[src/rtl/ifetch_seq.sv]
// Instruction fetch sequencer: owns the PC, fetches one word at a time over a
// req/ready handshake, holds it for the decoder and picks the next PC on commit.
module ifetch_seq #(
  parameter logic [31:0] RESET_PC = 32'h0000_0000,
  parameter int unsigned MAX_WAIT = 16
) (
  input  logic        clk,
  input  logic        rst,
  output logic        imem_req,
  output logic [31:0] imem_addr,
  input  logic        imem_ready,
  input  logic [31:0] imem_rdata,
  output logic [31:0] instr,
  output logic [5:0]  opcode,
  output logic [5:0]  func,
  output logic        instr_valid,
  input  logic        commit,
  input  logic [1:0]  pc_sel,
  input  logic [1:0]  is_jump,
  input  logic        br_taken,
  input  logic [31:0] jr_target,
  output logic [31:0] pc,
  output logic [31:0] pc_plus4,
  output logic [31:0] retired,
  output logic        fault
);

  // Counter only has to hold 0..MAX_WAIT-1; the last empty cycle faults instead.
  localparam int unsigned CW = (MAX_WAIT < 2) ? 1 : $clog2(MAX_WAIT);
  localparam logic [CW-1:0] WaitLast = CW'(MAX_WAIT - 1);

  typedef enum logic [1:0] {StFetch, StIssue, StFault} state_e;

  state_e        state_q;
  logic [31:0]   pc_q;
  logic [31:0]   instr_q;
  logic [31:0]   retired_q;
  logic          instr_valid_q;
  logic          fault_q;
  logic [CW-1:0] wait_cnt_q;

  logic [31:0]   br_off;
  logic [31:0]   next_pc;

  assign pc_plus4 = pc_q + 32'd4;

  // Redirect selection, priority jr > j/jal > taken branch > sequential.
  always_comb begin
    br_off  = {{14{instr_q[15]}}, instr_q[15:0], 2'b00};
    next_pc = pc_plus4;
    if (is_jump == 2'b10) begin
      next_pc = jr_target;
    end else if (is_jump == 2'b01) begin
      next_pc = {pc_plus4[31:28], instr_q[25:0], 2'b00};
    end else if (pc_sel == 2'b01 && br_taken) begin
      next_pc = pc_plus4 + br_off;
    end
  end

  // Fetch FSM with registered instr, valid, retire count and sticky fault.
  always_ff @(posedge clk or posedge rst) begin
    if (rst) begin
      state_q       <= StFetch;
      pc_q          <= RESET_PC;
      instr_q       <= 32'd0;
      retired_q     <= 32'd0;
      instr_valid_q <= 1'b0;
      fault_q       <= 1'b0;
      wait_cnt_q    <= '0;
    end else begin
      case (state_q)
        StFetch: begin
          if (imem_ready) begin
            instr_q       <= imem_rdata;
            instr_valid_q <= 1'b1;
            wait_cnt_q    <= '0;
            state_q       <= StIssue;
          end else if (wait_cnt_q == WaitLast) begin
            fault_q <= 1'b1;
            state_q <= StFault;
          end else begin
            wait_cnt_q <= wait_cnt_q + 1'b1;
          end
        end
        StIssue: begin
          if (commit) begin
            retired_q     <= retired_q + 32'd1;
            instr_valid_q <= 1'b0;
            if (next_pc[1:0] == 2'b00) begin
              pc_q    <= next_pc;
              state_q <= StFetch;
            end else begin
              fault_q <= 1'b1;
              state_q <= StFault;
            end
          end
        end
        StFault: begin
          instr_valid_q <= 1'b0;
          fault_q       <= 1'b1;
        end
        default: begin
          instr_valid_q <= 1'b0;
          fault_q       <= 1'b1;
          state_q       <= StFault;
        end
      endcase
    end
  end

  // Request drops combinationally with rst so no fetch is issued while in reset.
  assign imem_req    = (state_q == StFetch) && !rst;
  assign imem_addr   = pc_q;
  assign pc          = pc_q;
  assign instr       = instr_q;
  assign opcode      = instr_q[31:26];
  assign func        = instr_q[5:0];
  assign instr_valid = instr_valid_q;
  assign retired     = retired_q;
  assign fault       = fault_q;

endmodule

[config.mk]
export PLATFORM = ihp-sg13g2
export DESIGN_NAME = ifetch_seq
export DESIGN_NICKNAME = d
export VERILOG_FILES = /design/src/rtl/ifetch_seq.sv
export SDC_FILE = /design/constraint.sdc
export NUM_CORES = 1
export LEC_CHECK = 0
export BUFFER_PORTS_ARGS = -buffer_cell sg13g2_buf_2
export CAP_MARGIN = 20
export CORE_ASPECT_RATIO = 0.6
export CORE_UTILIZATION = 35
export DETAILED_ROUTE_END_ITERATION = 12
export GPL_TIMING_DRIVEN = 0
export HOLD_SLACK_MARGIN = 0.12
export PLACE_DENSITY = 0.68
export SLEW_MARGIN = 20
export SYNTH_ARGS = -nofsm -noshare
export SYNTH_HDL_FRONTEND = slang
export SYNTH_SLANG_ARGS = --single-unit
[constraint.sdc]
create_clock -name clk -period 3.3 [get_ports clk]
set_input_delay 0.165 -clock clk [delete_from_list [all_inputs] [get_ports clk]]
set_output_delay 0.165 -clock clk [all_outputs]
set_load 0.05 [all_outputs]
# Yosys cells after proc, flatten, opt, wreduce, memory -nomap -nowiden
# Cells that the tools add are included.
# word_totals
elab_cells	55
ff_bits	104
input_bits	73
# op_classes
n_addsub	4
n_mux	18
eq_ne	13
reduce_logical	12
n_bitwise	1
# op_table
op	count
2-to-1 mux 32 bit	3
adder 32 x 1 -> 32 bit, second input constant	1
adder 32 x 3 -> 32 bit, second input constant	1
adder 32 bit	1
inequality test 2 bit, second input constant	6
2-to-1 mux 2 bit	4
2-to-1 mux 4 bit	2
AND reduction 2 bit	4
== test 2 x 1 -> 1 bit, second input constant	3
2-to-1 mux 1 bit	6
one-hot mux 2 bit (3 select lines)	1
AND reduction 3 bit	2
adder 4 x 1 -> 4 bit, second input constant	1
== test 2 bit, second input constant	2
== test 4 bit, second input constant	1
logical NOT 2 bit	2
one-hot mux 1 bit (2 select lines)	2
AND reduction 4 bit	1
inequality test 3 bit, second input constant	1
logical AND 1 bit	2
logical NOT 1 bit	1
NOT 1 bit	1

# Longest topological paths before layout
# Gate-level depths: netlist of run 1.
# depth
word_depth	9
depth_mapped	19
mapped_depth_nobuf	15

# Least setup slack after synthesis of run 1
# No wires, ideal clock.
# synth_path
path_kind	reg2reg
start	register pc_q[4], in the netlist imem_addr[4]
end	register pc_q[31], in the netlist imem_addr[31]
path_buffers	5
stages_incl_launch_ff	20
setup_time_ps	129
slack_ps	126
arrival_time_ps	3046
t_required_ps	3171
cell_sequence	dfrbpq_1 buf_2 and4_1 buf_2 and4_1 buf_2 nand4_1 buf_1 nor2_1 nand3_1 nor2_1 and3_1 buf_2 nand2_1 xnor2_1 and2_1 and4_1 o21ai_1 xor2_1 a22oi_1
# synth_between
elab_chain_len	5
# synth_lines
element	line_no	rtl
start: declaration	35	logic [31:0] pc_q;
start signal: assignment	90	pc_q <= next_pc;
adder 32 x 3 -> 32 bit	45	assign pc_plus4 = pc_q + 32'd4;
named net pc_plus4[30]	23	output logic [31:0] pc_plus4,
adder 32 bit	56	next_pc = pc_plus4 + br_off;
2-to-1 mux 32 bit	55	end else if (pc_sel == 2'b01 && br_taken) begin
2-to-1 mux 32 bit	53	end else if (is_jump == 2'b01) begin
2-to-1 mux 32 bit	51	if (is_jump == 2'b10) begin
# The timed path passes the listed nets, and every way through them passes these cells.
# A chain may end at the register's enable or synchronous reset.

# Worst setup path in the final report of run 1
# layout_path
start	input commit
end	register retired_q[31], in the netlist retired[31]
# layout_between
elab_chain_len	1
# layout_lines
element	line_no	rtl
start: declaration	17	input logic commit,
AND reduction 2 bit (no source line)	--	
end signal: assignment	87	retired_q <= retired_q + 32'd1;
end: declaration	37	logic [31:0] retired_q;
# No other way between the ends.

==> results of run 1 <==
-- logic make-up (layout without fill, tap and decap cells) --
group                     count (synthesis)  after routing  share of synthesized area
AOI/OAI and AO/OA                       205            205                      0.143
buffers and inverters                   201            598                     0.0986
xor gates and xnor gates                 86             86                     0.0875
muxes                                    58             58                     0.0738
DFF                                     104            104                      0.357
and+or+nand+nor                         383            383                      0.240
-- placed cells by master, fill, tap and decap left out, types with 5 or more instances in the layout --
cell type,synthesis,layout
a21o_1,14,14
a21oi_1,64,63
a221oi_1,15,15
a22oi_1,28,28
and2_1,22,22
and3_1,7,7
and4_1,9,9
buf_1,125,205
buf_16,0,16
buf_2,6,254
dfrbpq_1,104,104
dlygate4sd3_1,0,43
inv_1,66,74
mux2_1,58,58
nand2_1,103,103
nand2b_1,14,14
nand3_1,54,54
nand3b_1,8,8
nand4_1,23,23
nor2_1,71,70
nor2b_1,12,12
nor3_1,24,23
nor4_1,10,10
o21ai_1,84,84
or2_1,9,9
or4_1,5,5
xnor2_1,59,59
xor2_1,27,27
-- flip-flops by register name, summed over array words and instances (netlist names) --
name,flops
instr_valid,1
imem_addr,32
fault,1
instr,32
state_q,2
wait_cnt_q,4
retired,32
-- power by group through the flow --
stage                     sequential, uW  combinational (uW)  clock [uW]
after floorplan                     1700                49.3           0
after global placement              1700                 103           0
after detailed placement            1690                 118           0
after CTS                           1670                 150        1160
after global routing                1670                 164        1210
final                               1670                 153        1140
-- routing by layer --
layer | global-route usage | wire, um | share of wire | up-vias
Metal5 | 0.00210 | 292 | 0.0064 | -
Metal2 | 0.218 | 20200 | 0.44 | 3947
Metal1 | - | - | - | 4361
Metal3 | 0.196 | 23500 | 0.52 | 272
Metal4 | 0.00147 | 1560 | 0.034 | 8
-- cells in the mapped netlist, drive strengths merged --
cell type,number
mux2,58
nor2,72
or2,9
nand3,54
xnor2,59
nand2b,14
a221oi,15
buf,135
and2,22
and4,10
nand2,103
nor2b,12
o21ai,84
inv,66
a21o,14
or3,3
or4,5
and3,9
xor2,27
a22oi,28
nand4,23
nand3b,8
a21oi,64
dfrbpq,104
nor4,12
nor3,27
-- through the flow --
stage	cells	TNS, ns
floorplan	1037	0
finish	1434	0
global route	1434	-0.0207
detailed placement	1346	0
global placement	1281	0
CTS	1414	0
-- timing repair --
item	CTS	global route
setup endpoints to repair	0	24
resized for setup	0	7
hold buffers	43	0
setup buffers	0	20
endpoints found under the hold margin	44	0
-- layout make-up --
| cell class | instances | area, sq um |
|---|---|---|
| Fill cell | 2484 | 21700 |
| Buffer | 135 | 1050 |
| Clock buffer | 17 | 749 |
| Multi-Input combinational cell | 732 | 7780 |
| Timing Repair Buffer | 372 | 3550 |
| Inverter | 66 | 359 |
| Clock inverter | 8 | 43.5 |
| Sequential cell | 104 | 5090 |
-- worst max path at each step --
| stage | from | end | slack (ns) | cells past startpoint |
|---|---|---|---|---|
| 2_1_floorplan | imem_addr[4] | imem_addr[31] | 0.13 | 19 |
| 3_3_place_gp | imem_addr[2] | imem_addr[31] | 0.11 | 18 |
| 3_5_place_dp | imem_addr[2] | imem_addr[19] | 0.07 | 19 |
| 4_1_cts | imem_addr[2] | imem_addr[19] | 0.05 | 19 |
| 5_1_grt | imem_addr[2] | imem_addr[19] | -0.02 | 19 |
| 6_report | commit | retired[31] | 0.19 | 19 |
-- worst max-delay path, cell delays in order --
cell,delay [ns]
dlygate4sd3_1,0.35
buf_2,0.10
nand3b_1,0.10
buf_4,0.10
nor4_2,0.22
nand4_1,0.23
nor3_2,0.19
and4_2,0.25
nand3_1,0.15
nor2_2,0.13
and4_1,0.22
buf_8,0.09
nand3_1,0.17
nor3_2,0.17
and3_1,0.17
buf_8,0.08
nand4_1,0.16
or2_1,0.15
xnor2_1,0.09
==> results.yml, run 1 <==
power:
  irDropWorstVdd_uv: 2220
  clkPwrFrac: 0.385
  power.density_nw_per_um2: 159
  p_switching_uw: 490
  swShare: 0.165
  finalPower_uw: 2970
  p_int_uw: 2480
  leakage_uw: 1.46
  combPwrFrac: 0.052
  seqPwrFrac: 0.564
timing:
  setup_ws_ns: 0.193
  drv_fanout: 1
  period_share: 0.941
  fin_hold_ws_ns: 0.156
  hold_viol: 0
  drv_slew: 0
  max_freq_mhz: 322
  layout_min_cycle_time_ns: 3.11
  tightest_slew_ns: 0.368
  slew_headroom: 0.853
  finalClockSkew_ns: 0.00358
  finalSetupViolations: 0
logic_synthesis:
  yosysUniqueCellTypes: 34
  synth.top_cells.by_area: "dfrbpq_1, mux2_1, buf_1"
  synth.ff_latch_count: 104
  yosys.area.top_type: "dfrbpq_1"
  yosys_warnings: 1
  synth_fp_nets: 1110
  postSynthCellCount: 1037
  synthesis.area_sq_um: 14300
  yosysTopAreaCellShare: 0.357
  avgSynthCellArea_sq_um: 13.8
  yosysSeqAreaShare: 0.357
floorplan:
  die_h_um: 191
  fp.dieArea_sq_um: 56600
  tap_cells: 0
  initial_utilization: 0.354
  die_w_um: 296
  fp-row-count: 41
  ioPinCount: 248
  coreArea_sq_um: 40300
cells_and_area:
  syn2layout_area_growth_pct: 30.5
  fin_nets: 1501
  utilization: 0.462
  drive_gt1_frac: 0.201
  final_area_sq_um: 18600
  diodes: 0
placed_design:
  dpl_cell_area_sq_um: 17000
  place_worst_setup_slack_ns: 0.0703
  post-dp-hpwl_um: 37200
  portBuffers: 244
  place_congestion: 0.594
route:
  drt_iter0_drc: 588
  drtPass1Iterations: 5
  vias: 8588
  wirelength_um: 45600
  route.detailed.drc: 0
  wl_per_cell_um: 31.8
  antenna_left: 0
  avgViaCountPerCell: 5.99
worst_setup_path:
  cp_max_fo: 5
  worstPathRequired_ns: 3.48
  cp-end-kind: "register"
  r2r_slack_ns: 0.21
  critPathKind: "input port to register"
  startpoint_type: "input port"
  r2r-start: "imem_addr[4]"
  worstReg2RegEnd: "imem_addr[30]"
  reg2regPathDepth: 18
  crit_arrival_ns: 3.29
cts:
  clk_pin_slew_ns: 0.03
  clockRootBuffer: "buf_8"
  cts_tree: "built"
  clk_latency_ns: 0.30
  clockBufferDepth: 2
  htreeDepth: 4
  cts_buffers: 17
  cts_sinks: 104
global_routing:
  grt_start_max_net_pins: 17
  grt_pass1_vias: 8775
  antenna_found_initial: 0
  grt_pass1_wl_um: 66400
  grt_usage: 0.104
  grt_remaining_overflow: 0
worst_hold_path:
  min_path_type: "input port to register"
  whs_path_depth: 5
  hp-start: "jr_target[5]"
  whs_endpoint: "imem_addr[5]"
flow_run:
  cap_viol_max_count: 0
outcome:
  status: "finished with violations"
  failed_checks: "max-fanout violations"
No activity file was read; power rests on OpenSTA's default activity.
==> run 2, diff against run 1 <==
Settings changed: PLACE_DENSITY 0.68 to 0.54.
==> run 2 against run 1 <==
  * Sequential cell count did not move
  * Utilization rose by 0.14 points
  * Via count fell by 1.4%
  * The run still ends with max-fanout violations unresolved
==> results.yml, run 2 (synthesis results as in run 1) <==
outcome:
  status: "finished with violations"
  failed_checks: "max-fanout violations"
cts:
  htreeDepth: 4
  clk_latency_ns: 0.31
  clockRootBuffer: "buf_8"
  cts_tree: "built"
  clk_pin_slew_ns: 0.03
  cts_buffers: 17
  cts_sinks: 104
  clockBufferDepth: 2
worst_hold_path:
  whs_endpoint: "imem_addr[5]"
  whs_path_depth: 5
  min_path_type: "input port to register"
  hp-start: "jr_target[5]"
worst_setup_path:
  r2r_slack_ns: 0.26
  slowest_stage: "dlygate4sd3_1"
  worstPathRequired_ns: 3.48
  crit_arrival_ns: 3.23
  crit_family: "simple AND/OR/NAND/NOR gates"
  r2r-start: "imem_addr[8]"
  startpoint_type: "input port"
  critPathBufInv: 6
  reg2regPathDepth: 19
  crit_path_cell_trace: "dlygate4sd3_1 > buf_2 > nand3b_1 > buf_4 > nor4_2 > nand4_1 > buf_2 > nor3_2 > and4_2 > nand3_1 > nor2_2 > and4_1 > buf_8 > nand3_1 > nor3_2 > and3_1 > buf_8 > nand4_1 > or2_1 > xnor2_1"
  cp_max_fo: 5
  critPathKind: "input port to register"
  worstReg2RegEnd: "imem_addr[31]"
  cp-end-kind: "register"
  slowest_delay_ns: 0.35
timing:
  tightest_slew_ns: 0.363
  layout_min_cycle_time_ns: 3.05
  fin_hold_ws_ns: 0.148
  hold_viol: 0
  finalClockSkew_ns: 0.00472
  period_share: 0.925
  max_freq_mhz: 328
  drv_slew: 0
  finalSetupViolations: 0
  drv_fanout: 1
  slew_headroom: 0.855
power:
  finalPower_uw: 2970
  leakage_uw: 1.45
  power.density_nw_per_um2: 159
  irDropWorstVdd_uv: 5040
floorplan:
  coreArea_sq_um: 40300
  tap_cells: 0
  initial_utilization: 0.354
  die_w_um: 296
  fp-row-count: 41
  ioPinCount: 248
  fp.dieArea_sq_um: 56600
  die_h_um: 191
global_routing:
  grt_pass1_vias: 8798
  grt_pass1_wl_um: 67100
  antenna_found_initial: 0
  grt_most_used_layer: "Metal2"
  global_route.usage.metal3: 0.207
  grt_usage: 0.106
  grt_start_max_net_pins: 17
  use_metal4: 0.000620
  grt_remaining_overflow: 0
  use_metal2: 0.218
placed_design:
  post-dp-hpwl_um: 37800
  dpl_cell_area_sq_um: 17000
  dp_cells: 1346
  place_congestion: 0.600
  portBuffers: 244
cells_and_area:
  fin_nets: 1504
  diodes: 0
  syn2layout_area_growth_pct: 30.9
  final_area_sq_um: 18700
  final_cell_count_no_fill: 1437
  mostFrequentLayoutCells: "buf_2, buf_1, dfrbpq_1"
  final_common_cell: "buf_2"
  drive_gt1_frac: 0.203
route:
  wirelength_um: 45900
  route.detailed.drc: 0
  avgViaCountPerCell: 5.89
  antenna_left: 0
  vias: 8471
  drtPass1Iterations: 4
  drt_iter0_drc: 509
  wl_per_cell_um: 31.9
flow_run:
  cap_viol_max_count: 0
-- run 2: changes by cell type in the layout (fill, tap and decap cells not counted), sizes merged --
cell | previous run | this run
buf | 481 | 483
dlygate4sd3 | 43 | 44
-- run 2: where the power goes --
part,internal [uW],switching (uW)
combinational,69.9,82.2
sequential,1670,0
clock,735,408
-- run 2: worst register-to-register path: stages (launching register included) --
cell,delay [ns]
dfrbpq_1,0.20
buf_1,0.09
buf_1,0.17
and2_1,0.15
and4_1,0.21
buf_2,0.11
nand4_1,0.10
buf_1,0.18
nor2_2,0.18
nand3_1,0.19
nor2_1,0.18
and3_1,0.16
buf_2,0.12
nand2_1,0.08
xnor2_1,0.20
and2_1,0.14
and4_1,0.17
o21ai_1,0.09
xor2_1,0.12
a22oi_1,0.09
-- run 2: repair_timing --
item | 4_1_cts | 5_1_grt
hold buffers | 44 | 0
gates resized for setup | 0 | 7
endpoints found under the hold margin | 44 | 0
setup buffers | 2 | 20
pin swaps | 1 | 12
gates cloned | 0 | 0
setup endpoints to repair | 1 | 23
-- run 2: worst max-delay path by stage --
stage	slack, ns	depth (start not counted)	from	end
after floorplan	0.13	19	imem_addr[4]	imem_addr[31]
after global placement	0.02	19	imem_addr[2]	imem_addr[31]
after detailed placement	0.007	19	imem_addr[2]	imem_addr[19]
after CTS	0.03	15	imem_addr[8]	imem_addr[26]
after global routing	-0.01	21	imem_addr[2]	imem_addr[15]
final	0.25	20	commit	retired[31]
-- run 2: area by class of cell --
type / instances / area, sq um
multi-input cells: 732 / 7780
inverters: 66 / 359
clock inverters: 8 / 43.5
repair buffers: 375 / 3600
clock buffers: 17 / 749
flip-flops and latches: 104 / 5090
fillers: 2545 / 21600
plain buffers: 135 / 1050
-- run 2: per-layer routing --
metal,part of all wire,wire length [um]
Metal2,0.44,20200
Metal3,0.54,24600
Metal4,0.022,989
Metal5,0.00096,44
-- run 2: through the flow --
stage | util | worst slack, ns | setup TNS, ns
after floorplan | - | 0.126 | 0
after global placement | 0.409 | 0.0164 | 0
after detailed placement | 0.420 | 0.00737 | 0
after CTS | 0.459 | 0.0261 | 0
after global routing | 0.463 | -0.0118 | -0.0118
final | 0.463 | 0.248 | 0
